<file path="config.mk">
export PLATFORM = ihp-sg13g2
export DESIGN_NAME = card_draw_display
export DESIGN_NICKNAME = d
export VERILOG_FILES = /design/src/rtl/card_draw_display_pkg.sv /design/src/rtl/card_draw_display_seg7_digit.sv /design/src/rtl/card_draw_display.sv
export SDC_FILE = /design/constraint.sdc
export NUM_CORES = 1
export LEC_CHECK = 0
export BUFFER_PORTS_ARGS = -buffer_cell sg13g2_buf_2
export CAP_MARGIN = 20
export CORE_MARGIN = 24
export CORE_UTILIZATION = 57
export DETAILED_ROUTE_END_ITERATION = 10
export GPL_TIMING_DRIVEN = 0
export PLACE_DENSITY = 0.84
export SLEW_MARGIN = 40
export SYNTH_ARGS = -nofsm -noshare
export SYNTH_HDL_FRONTEND = slang
export SYNTH_HIERARCHICAL = 1
export SYNTH_SLANG_ARGS = --single-unit
</file>
<file path="constraint.sdc">
create_clock -name clock -period 1.7 [get_ports clock]
set_input_delay 0.255 -clock clock [delete_from_list [all_inputs] [get_ports clock]]
set_output_delay 0.255 -clock clock [all_outputs]
set_load 0.005 [all_outputs]
</file>
<file path="src/rtl/card_draw_display_pkg.sv">
// Shared constants for the card-draw source and seven-segment front end.
// Segment patterns are active-low, bit0 = a ... bit6 = g.
package card_draw_display_pkg;

  localparam logic [6:0] SEG_BLANK = 7'h7F;

  // Hex glyphs 0..F, indexed by code.
  localparam logic [6:0] GLYPH_TABLE [16] = '{
    7'h40, 7'h79, 7'h24, 7'h30, 7'h19, 7'h12, 7'h02, 7'h78,
    7'h00, 7'h10, 7'h08, 7'h03, 7'h46, 7'h21, 7'h06, 7'h0E
  };

  localparam logic [3:0] CARD_MIN = 4'd1;
  localparam logic [3:0] CARD_MAX = 4'd13;
  localparam logic [3:0] CNT_WRAP = 4'd12;

  typedef enum logic {
    TURN_CARD  = 1'b0,
    TURN_COUNT = 1'b1
  } turn_e;

  // Splits 0..63 into {tens, ones} with a short repeated-subtract ladder.
  function automatic logic [7:0] to_dec(input logic [5:0] value);
    logic [3:0] tens;
    logic [5:0] rem;
    tens = 4'd0;
    rem  = value;
    for (int i = 0; i < 6; i++) begin
      if (rem >= 6'd10) begin
        rem  = rem - 6'd10;
        tens = tens + 4'd1;
      end
    end
    return {tens, rem[3:0]};
  endfunction

endpackage

</file>
<file path="src/rtl/card_draw_display_seg7_digit.sv">
// Single hex digit to active-low seven-segment pattern.
module seg7_digit
  import card_draw_display_pkg::*;
(
  input  logic [3:0] code,
  output logic [6:0] seg
);

  always_comb begin
    seg = GLYPH_TABLE[code];
  end

endmodule

</file>
<file path="src/rtl/card_draw_display.sv">
// Card-draw source (free-running counter latched on draw rising edge) and
// seven-segment decode of card, score and glyph.
module card_draw_display
  import card_draw_display_pkg::*;
(
  input  logic       clock,
  input  logic       reset,
  input  logic       draw,
  input  logic       turn,
  input  logic [5:0] score,
  input  logic [3:0] glyph,
  output logic [3:0] card,
  output logic       drawn,
  output logic [6:0] card_tens,
  output logic [6:0] card_ones,
  output logic [6:0] score_tens,
  output logic [6:0] score_ones,
  output logic [6:0] glyph_seg
);

  logic [3:0] cnt_q, cnt_d;
  logic [3:0] card_q, card_d;
  logic       draw_q;
  logic       drawn_q;
  logic       fire;

  always_comb begin
    fire  = draw & ~draw_q;
    cnt_d = (cnt_q == CNT_WRAP) ? 4'd0 : cnt_q + 4'd1;
    // Both modes sample cnt before this edge's increment.
    if (turn == TURN_COUNT) begin
      card_d = {2'b00, cnt_q[1:0]};
    end else begin
      card_d = cnt_q + CARD_MIN;
    end
  end

  // draw_q tracks draw even in reset so a level held across release does not fire.
  always_ff @(posedge clock) begin
    draw_q <= draw;
    if (reset) begin
      cnt_q   <= 4'd0;
      card_q  <= 4'd0;
      drawn_q <= 1'b0;
    end else begin
      cnt_q   <= cnt_d;
      drawn_q <= fire;
      if (fire) begin
        card_q <= card_d;
      end
    end
  end

  assign card  = card_q;
  assign drawn = drawn_q;

  logic [7:0] card_dec;
  logic [7:0] score_dec;
  logic [6:0] card_tens_seg;
  logic [6:0] score_tens_seg;

  always_comb begin
    card_dec  = to_dec({2'b00, card_q});
    score_dec = to_dec(score);
  end

  seg7_digit u_glyph (
    .code (glyph),
    .seg  (glyph_seg)
  );

  seg7_digit u_card_tens (
    .code (card_dec[7:4]),
    .seg  (card_tens_seg)
  );

  seg7_digit u_card_ones (
    .code (card_dec[3:0]),
    .seg  (card_ones)
  );

  seg7_digit u_score_tens (
    .code (score_dec[7:4]),
    .seg  (score_tens_seg)
  );

  seg7_digit u_score_ones (
    .code (score_dec[3:0]),
    .seg  (score_ones)
  );

  // Leading zero suppressed on the tens digit.
  always_comb begin
    card_tens  = (card_dec[7:4] == 4'd0) ? SEG_BLANK : card_tens_seg;
    score_tens = (score_dec[7:4] == 4'd0) ? SEG_BLANK : score_tens_seg;
  end

endmodule

</file>
==> out/metrics.yaml, run 1 <==
die_h_um: 126
period_needed_ps: 1810
port_buffers: 45
synth.cell_area_um2: 3460
internal_power_uw: 663
critPathMaxFanout: 8
postCtsHoldBufs: 0
n_antenna_cell: 0
switching_share_pct: 29.7
cts_tree: "done"
num_vias: 2430
cts_root_buffer: "buf_4"
rsz0062_at_grt: "yes"
drv_fanout: 0
totalWireLength_um: 9480
coreArea_um2: 5580
grt_use_total_pct: 7.03
max_freq_mhz: 552
ff2ff_setup_slack_ps: 620
die-area_um2: 15900
finalClockSkew_ps: 1.56
p_leak_uw: 0.103
synth-seq-cells: 10
die_w_um: 126
seq_power_share_pct: 35.7
finalWorstSetupSlack_ps: -110
grt_pass1_wl_um: 13200
tightest_slew_ps: 306
power_switching_uw: 280
peakVddDrop_v: 0.00272
grt_max_degree: 11
slew_violations: 0
violations: "setup timing"
cp_num_buf_inv: 5
synthTopCellsByArea: "dfrbpq_1 (14%), o21ai_1 (10%), buf_8 (9.5%), nand2b_1 (6.8%), a21oi_1 (5.5%)"
hold_viol_final: 0
crit_arrival_ps: 1550
holdWs_ps: 194
grt.overflow.total: 0
critPathSlowestCell: "nand2b_1"
drt-metal2-wl_um: 5030
drtIter0Drc: 231
dr.pass1.iters: 4
worst_path_largest_cell_delay_ps: 150
drtAntennaViolNets: 0
cap_violations: 0
drive_above_1_share_pct: 28.7
synth_top_area_share_pct: 14.2
crit_type: "input pin to primary output"
critPathTopFamily: "buffers and inverters"
viasPerCell: 6.08
fin_total_pwr_uw: 943
status: "finished with violations"
yosysSeqAreaShare_pct: 14.2
clockBufferDepth: 2
clkPwrFrac_pct: 12.0
setup.worst_path.start_class: "input pin"
grt_pass1_vias: 2180
avgSynthCellArea_um2: 11.9
ys_types: 31
initial_core_util_pct: 62.0
clock_latency_ps: 170
gp_congestion: 0.534
antenna_found_initial: 0
dr_wl_metal3_um: 3570
comb_power_share_pct: 52.2
hpwl_um: 6080
yosysTopAreaCell: "dfrbpq_1"
hold_path_class: "input pin to flip-flop"
cp-end-kind: "primary output"
wl_per_cell_um: 23.7
area_growth_pct: 36.1
critical_path.most_common_cell: "buf_2"
ioPinCount: 54
layout.nets: 416
syn_inst: 290
drc_errors: 0
cts.sink_count: 10
cp_cell_sequence: "buf_2 > buf_1 > nand2b_1 > xnor2_1 > a22oi_1 > o21ai_1 > buf_2 > buf_2 > o21ai_1 > nand2_1 > nand2_2 > buf_2"
fillers: 228
tap_cells: 0
max_slew_margin_pct: 87.8
synth_ff_type: "dfrbpq_1"
ys.warnings.count: 8
htree_num_levels: 1
p_per_area_nw_per_um2: 200
setup_viol: 11
cp.required_ps: 1440
cts-buffers-inserted: 3
final.period_utilization_pct: 106
path_clk_slew_ps: 40
wl_metal4_um: 853
rows: 19
## cell type report
class | count | area (um2) | share of cell area, %
multi-input cells | 239 | 2390 | 50.8
repair buffers | 91 | 994 | 21.1
plain buffers | 24 | 568 | 12.1
flip-flops and latches | 10 | 492 | 10.4
tie cells | 18 | 131 | 2.77
inverters | 15 | 88.9 | 1.89
clock buffers | 3 | 43.5 | 0.924
## Yosys cell counts, types with 4 or more instances
cell type / count
o21ai_1: 38
nand2_1: 26
nand2b_1: 26
nor2_1: 22
a21oi_1: 21
nand3_1: 18
a22oi_1: 17
nor2b_1: 17
inv_1: 15
buf_8: 14
dfrbpq_1: 10
and2_1: 8
nor2b_2: 8
or2_1: 7
nor3_1: 6
xnor2_1: 6
buf_2: 4
nand3b_1: 4
## flip-flops by register name, summed over array words and instances, names as in the netlist
| register | count |
|---|---|
| card | 4 |
| cnt_q | 4 |
| draw_q | 1 |
| drawn | 1 |
## worst paths after layout
check	start	to	cells past startpoint
max	score[2]	score_ones[4]	12
min	draw	draw_q	1
max reg2reg	cnt_q[0]	card[3]	6
min reg2reg	card[0]	card[0]	2
## logic make-up after synthesis
kind of cell	Yosys count	synth area share [%]
AND/OR/NAND/NOR	145	37.0
flip-flops	10	14.2
AO/OA/AOI/OAI	79	22.0
other	2	0.420
XOR/XNOR	9	3.78
multiplexers	6	4.93
buffers and inverters	39	17.7
## stage by stage
step                setup WS, ps  utilization, %  cell area [um2]  TNS (ps)  cells
floorplan                    169               -             3580         0    306
global placement            -162            71.3             3980      -405    351
detailed placement          -353            73.8             4120     -3160    370
CTS                        -18.4            81.1             4530     -32.6    393
global route                -193            84.3             4710     -1680    400
finish                      -110            84.3             4710      -581    400
## routing by layer
metal | part of all wire (%) | GRT usage (%) | up-vias
Metal1 | - | - | 1195
Metal2 | 53 | 19.3 | 1082
Metal3 | 38 | 9.76 | 145
Metal4 | 9.0 | 0.205 | 8
Metal5 | 0.24 | 0 | -
## cells in the final DEF (no fill, tap or decap), types with 10 or more instances in the layout
cell type,instances
buf_2,53
buf_1,31
tiehi,10
inv_1,13
nor2b_1,13
nand2_1,24
nor2_1,19
nand3_1,18
o21ai_1,38
a21oi_1,18
a22oi_1,17
buf_8,21
nor2b_2,12
nand2b_1,26
## what timing repair did
item / 4_1_cts / 5_1_grt
endpoints found under the setup margin: 18 / 20
resized for setup: 26 / 29
pin swaps: 11 / 9
setup buffers: 20 / 9
## power groups by stage
stage               Clock [uW]  Sequential, uW  Combinational [uW]
floorplan                    0             338                 264
global placement             0             339                 358
detailed placement           0             340                 377
CTS                        113             337                 432
global route               123             338                 528
finish                     113             337                 492
No activity file was read; power rests on OpenSTA's default activity.
==> run 2: changes to the inputs <==
- CTS_CLUSTER_SIZE: unset -> 8
- RECOVER_POWER: unset -> 100
==> run 2 against run 1 <==
The flow still finishes with violations (setup timing). Critical path depth unchanged. Sequential share of layout area up 0.20 points. Worst setup slack worse by 11 ps. Combinational power down 2%. Maximum frequency down 0.63%. Final cell count unchanged. Via count down 1.3%. Largest cell class unchanged.
==> out/metrics.yaml, run 2 (synthesized netlist as in run 1, its figures left out) <==
p_leak_uw: 0.104
drc_errors: 0
gp_congestion: 0.534
final.period_utilization_pct: 107
antenna_found_initial: 0
status: "finished with violations"
hold_viol_final: 0
hold_path_class: "input pin to flip-flop"
crit_type: "input pin to primary output"
path_clk_slew_ps: 40
finalClockSkew_ps: 1.50
clockBufferDepth: 2
holdWs_ps: 208
grt_pass1_wl_um: 13200
totalWireLength_um: 9480
pre_cts_slack_ps: -353
port_buffers: 45
drtIter0Drc: 242
grt.overflow.total: 0
htree_num_levels: 1
setup.worst_path.start_class: "input pin"
cap_violations: 0
layout.nets: 416
wl_per_cell_um: 23.7
cts_tree: "done"
fin_total_pwr_uw: 932
cp-end-kind: "primary output"
layout_common_cells: "buf_1 (45), buf_2 (39), o21ai_1 (38)"
setup_viol: 11
rsz0062_at_grt: "yes"
area_growth_pct: 33.1
ioPinCount: 54
tightest_slew_ps: 305
dr.pass1.iters: 4
grt_pass1_vias: 2180
tap_cells: 0
crit_path_start: "score[2]"
die_w_um: 126
peakVddDrop_v: 0.00200
n_antenna_cell: 0
drive_above_1_share_pct: 23.8
coreArea_um2: 5580
crit_arrival_ps: 1570
finalNonFillerCells: 400
clock_latency_ps: 170
layout_commonest_cell: "buf_1"
critPathMaxFanout: 8
max_freq_mhz: 549
place_inst: 370
setup_tns_ps: -596
hpwl_um: 6080
grt_use_total_pct: 7.03
violations: "setup timing"
period_needed_ps: 1820
num_vias: 2399
p_per_area_nw_per_um2: 202
hold_start: "draw"
slew_violations: 0
initial_core_util_pct: 62.0
cts-buffers-inserted: 3
viasPerCell: 6.00
fillers: 241
max_slew_margin_pct: 87.8
die-area_um2: 15900
drv_fanout: 0
rows: 19
cts.sink_count: 10
die_h_um: 126
grt_max_degree: 11
cts_root_buffer: "buf_4"
finalWorstSetupSlack_ps: -121
cp.required_ps: 1440
r2r-start: "cnt_q[0]"
drtAntennaViolNets: 0
## run 2: changes by cell type in the layout (fill, tap and decap cells not counted), sizes merged
cell | before | now
buf | 118 | 115
dlygate4sd1 | 0 | 1
dlygate4sd3 | 0 | 1
dlygate4sd2 | 0 | 1
## run 2: timing repair
action                     CTS  global route
setup buffers               20             9
hold buffers                 0             0
setup endpoints to repair   18            20
pin swaps                   11             9
gates cloned                 0             0
gates resized for setup     26            29
## run 2: final cells by class
class                   instances  area [um2]  share of cell area (%)
multi-input cells             239        2380                    51.8
repair buffers                 91         969                    21.0
plain buffers                  24         499                    10.8
flip-flops and latches         10         490                    10.6
tie cells                      18         131                    2.84
inverters                      15        88.9                    1.93
clock buffers                   3        43.5                   0.946
## run 2: metal layers
metal / vias up / track usage (%) / part of all wire, % / wire length [um]
Metal1: 1194 / - / - / -
Metal2: 1059 / 19.3 / 53 / 5060
Metal3: 146 / 9.76 / 38 / 3570
Metal4: 0 / 0.205 / 9.0 / 855
Metal5: - / 0 / 0 / 0
## run 2: worst paths after layout
kind / to / depth (start not counted) / slack (ps)
min: draw_q / 1 / 210
max reg2reg: card[3] / 6 / 300
max: score_ones[4] / 12 / -120
min reg2reg: card[0] / 2 / 380
## run 2: metrics by stage
stage | instance area [um2] | utilization, %
final | 4600 | 82.5
after global routing | 4600 | 82.5
after CTS | 4530 | 81.1
after detailed placement | 4120 | 73.8
after global placement | 3980 | 71.3
after floorplan | 3580 | -
## run 2: power breakdown
group,total [uW],switching (uW),internal [uW]
clock,114,48.9,64.7
sequential,337,7.25,329
combinational,481,223,258
total,932,279,652
## run 2: worst max-delay path: stages
cell      delay, ps
buf_2            60
buf_1           140
nand2b_1        150
xnor2_1         110
a22oi_1         100
o21ai_1         110
buf_2           120
buf_2           130
o21ai_1         150
nand2_1         110
nand2_2          50
buf_2            80
==> run 3: changes to the inputs <==
- CORE_UTILIZATION: 57 -> 52
- PLACE_DENSITY: 0.84 -> 0.8
- clock period: 1.7 -> 1.55 ns (I/O delays scaled with it)
==> run 3 against run 2 <==
Die area is 5.9% higher. The run still ends with setup timing unresolved. Non-clock buffer count stayed put. Highest routed layer unchanged. Clock skew hardly changed. Worst hold slack worse by 42 ps. Critical path type unchanged. Clock-buffer cell count stayed put. Worst setup slack worse by 82 ps. Critical endpoint is now score_ones[6].
==> out/metrics.yaml, run 3 (synthesized netlist as in run 1, its figures left out) <==
port_buffers: 45
peakVddDrop_v: 0.00965
ioPinCount: 54
htree_num_levels: 1
p_leak_uw: 0.130
cts.sink_count: 10
dr_wl_metal3_um: 3520
drv_fanout: 0
wl_per_cell_um: 21.5
clockBufferDepth: 2
area_growth_pct: 36.0
grt_use_total_pct: 6.16
comb_power_share_pct: 51.8
crit_arrival_ps: 1520
switching_share_pct: 28.6
setup.worst_path.start_class: "input pin"
layout.nets: 416
seq_power_share_pct: 36.3
viasPerCell: 5.65
clock_latency_ps: 160
cts-buffers-inserted: 3
n_antenna_cell: 0
critical_path.most_common_cell: "buf_16"
cts_tree: "done"
cts_root_buffer: "buf_4"
cap_violations: 0
tap_cells: 0
power_switching_uw: 290
clkPwrFrac_pct: 11.9
postCtsHoldBufs: 0
setup_viol: 12
cp_num_buf_inv: 6
dr.pass1.iters: 4
fin_util_pct: 76.7
wl_metal4_um: 354
layout_commonest_cell: "buf_1"
rows: 20
period_needed_ps: 1750
hpwl_um: 5870
violations: "setup timing"
rsz0062_at_grt: "yes"
coreArea_um2: 6130
grt.overflow.total: 0
holdWs_ps: 166
drtIter0Drc: 210
path_clk_slew_ps: 40
gp_congestion: 0.513
ff2ff_setup_slack_ps: 270
max_freq_mhz: 570
die-area_um2: 16800
layout_common_cells: "buf_1 (46), o21ai_1 (38), buf_2 (38)"
max_slew_margin_pct: 87.9
die_h_um: 130
grt_max_degree: 11
status: "finished with violations"
finalWorstSetupSlack_ps: -203
p_per_area_nw_per_um2: 216
cp-end-kind: "primary output"
crit_type: "input pin to primary output"
critPathMaxFanout: 8
drive_above_1_share_pct: 25.0
fin_area_um2: 4710
initial_core_util_pct: 56.4
hold_path_class: "input pin to flip-flop"
slew_violations: 0
worst_path_largest_cell_delay_ps: 190
dpl_cell_area_um2: 4120
tightest_slew_ps: 302
finalClockSkew_ps: 1.85
final.period_utilization_pct: 113
drc_errors: 0
cp.required_ps: 1320
hold_viol_final: 0
critPathTopFamily: "buffers and inverters"
drtAntennaViolNets: 0
internal_power_uw: 725
die_w_um: 130
critPathSlowestCell: "nand3b_1"
grt_pass1_wl_um: 12200
grt_pass1_vias: 2070
num_vias: 2259
drt-metal2-wl_um: 4730
cp_cell_sequence: "buf_16 > buf_16 > nand3b_1 > o21ai_1 > mux2_1 > a22oi_1 > buf_8 > buf_16 > nor2_2 > buf_1 > a21oi_2 > o21ai_1 > buf_2"
antenna_found_initial: 0
totalWireLength_um: 8600
[run 3: cell count changes in the layout (fill, tap and decap cells not counted), sizes merged]
cell	previous run	this run
buf	115	117
dlygate4sd1	1	0
dlygate4sd2	1	0
[run 3: path summary, 6_finish.rpt]
kind / end / cells after the start / from
max: score_ones[6] / 13 / score[3]
min: draw_q / 1 / draw
max reg2reg: card[1] / 6 / cnt_q[0]
min reg2reg: card[0] / 2 / card[0]
[run 3: area by class of cell]
class / instances / area [um2]
Multi-Input combinational cell: 239 / 2400
Timing Repair Buffer: 93 / 1040
Tie cell: 18 / 131
Sequential cell: 10 / 492
Inverter: 15 / 88.9
Clock buffer: 3 / 43.5
Fill cell: 306 / 1430
Buffer: 22 / 513
[run 3: timing repair]
item / 4_1_cts / 5_1_grt
setup buffers: 16 / 14
pin swaps: 14 / 19
resized for setup: 40 / 34
endpoints found under the setup margin: 25 / 24
[run 3: stage by stage]
| stage | setup TNS [ps] | setup slack (ps) | instances | power, uW |
|---|---|---|---|---|
| 5_1_grt | -2410 | -265 | 400 | 1070 |
| 6_report | -921 | -203 | 400 | 1010 |
| 3_5_place_dp | -4690 | -487 | 370 | 784 |
| 3_3_place_gp | -949 | -293 | 351 | 764 |
| 2_1_floorplan | 0 | 64.3 | 306 | 660 |
| 4_1_cts | -268 | -67.7 | 387 | 957 |
[run 3: layer usage]
| layer | part of all wire (%) | up-vias | global-route usage [%] |
|---|---|---|---|
| Metal5 | 0 | - | 0 |
| Metal4 | 4.1 | 0 | 0 |
| Metal1 | - | 1197 | - |
| Metal2 | 55 | 995 | 16.0 |
| Metal3 | 41 | 67 | 9.42 |
[run 3: power groups by stage]
stage               Clock [uW]  Combinational [uW]  Sequential, uW
global route               133                 572             369
detailed placement           0                 411             373
global placement             0                 392             372
CTS                        123                 465             369
floorplan                    0                 289             371
finish                     121                 526             369
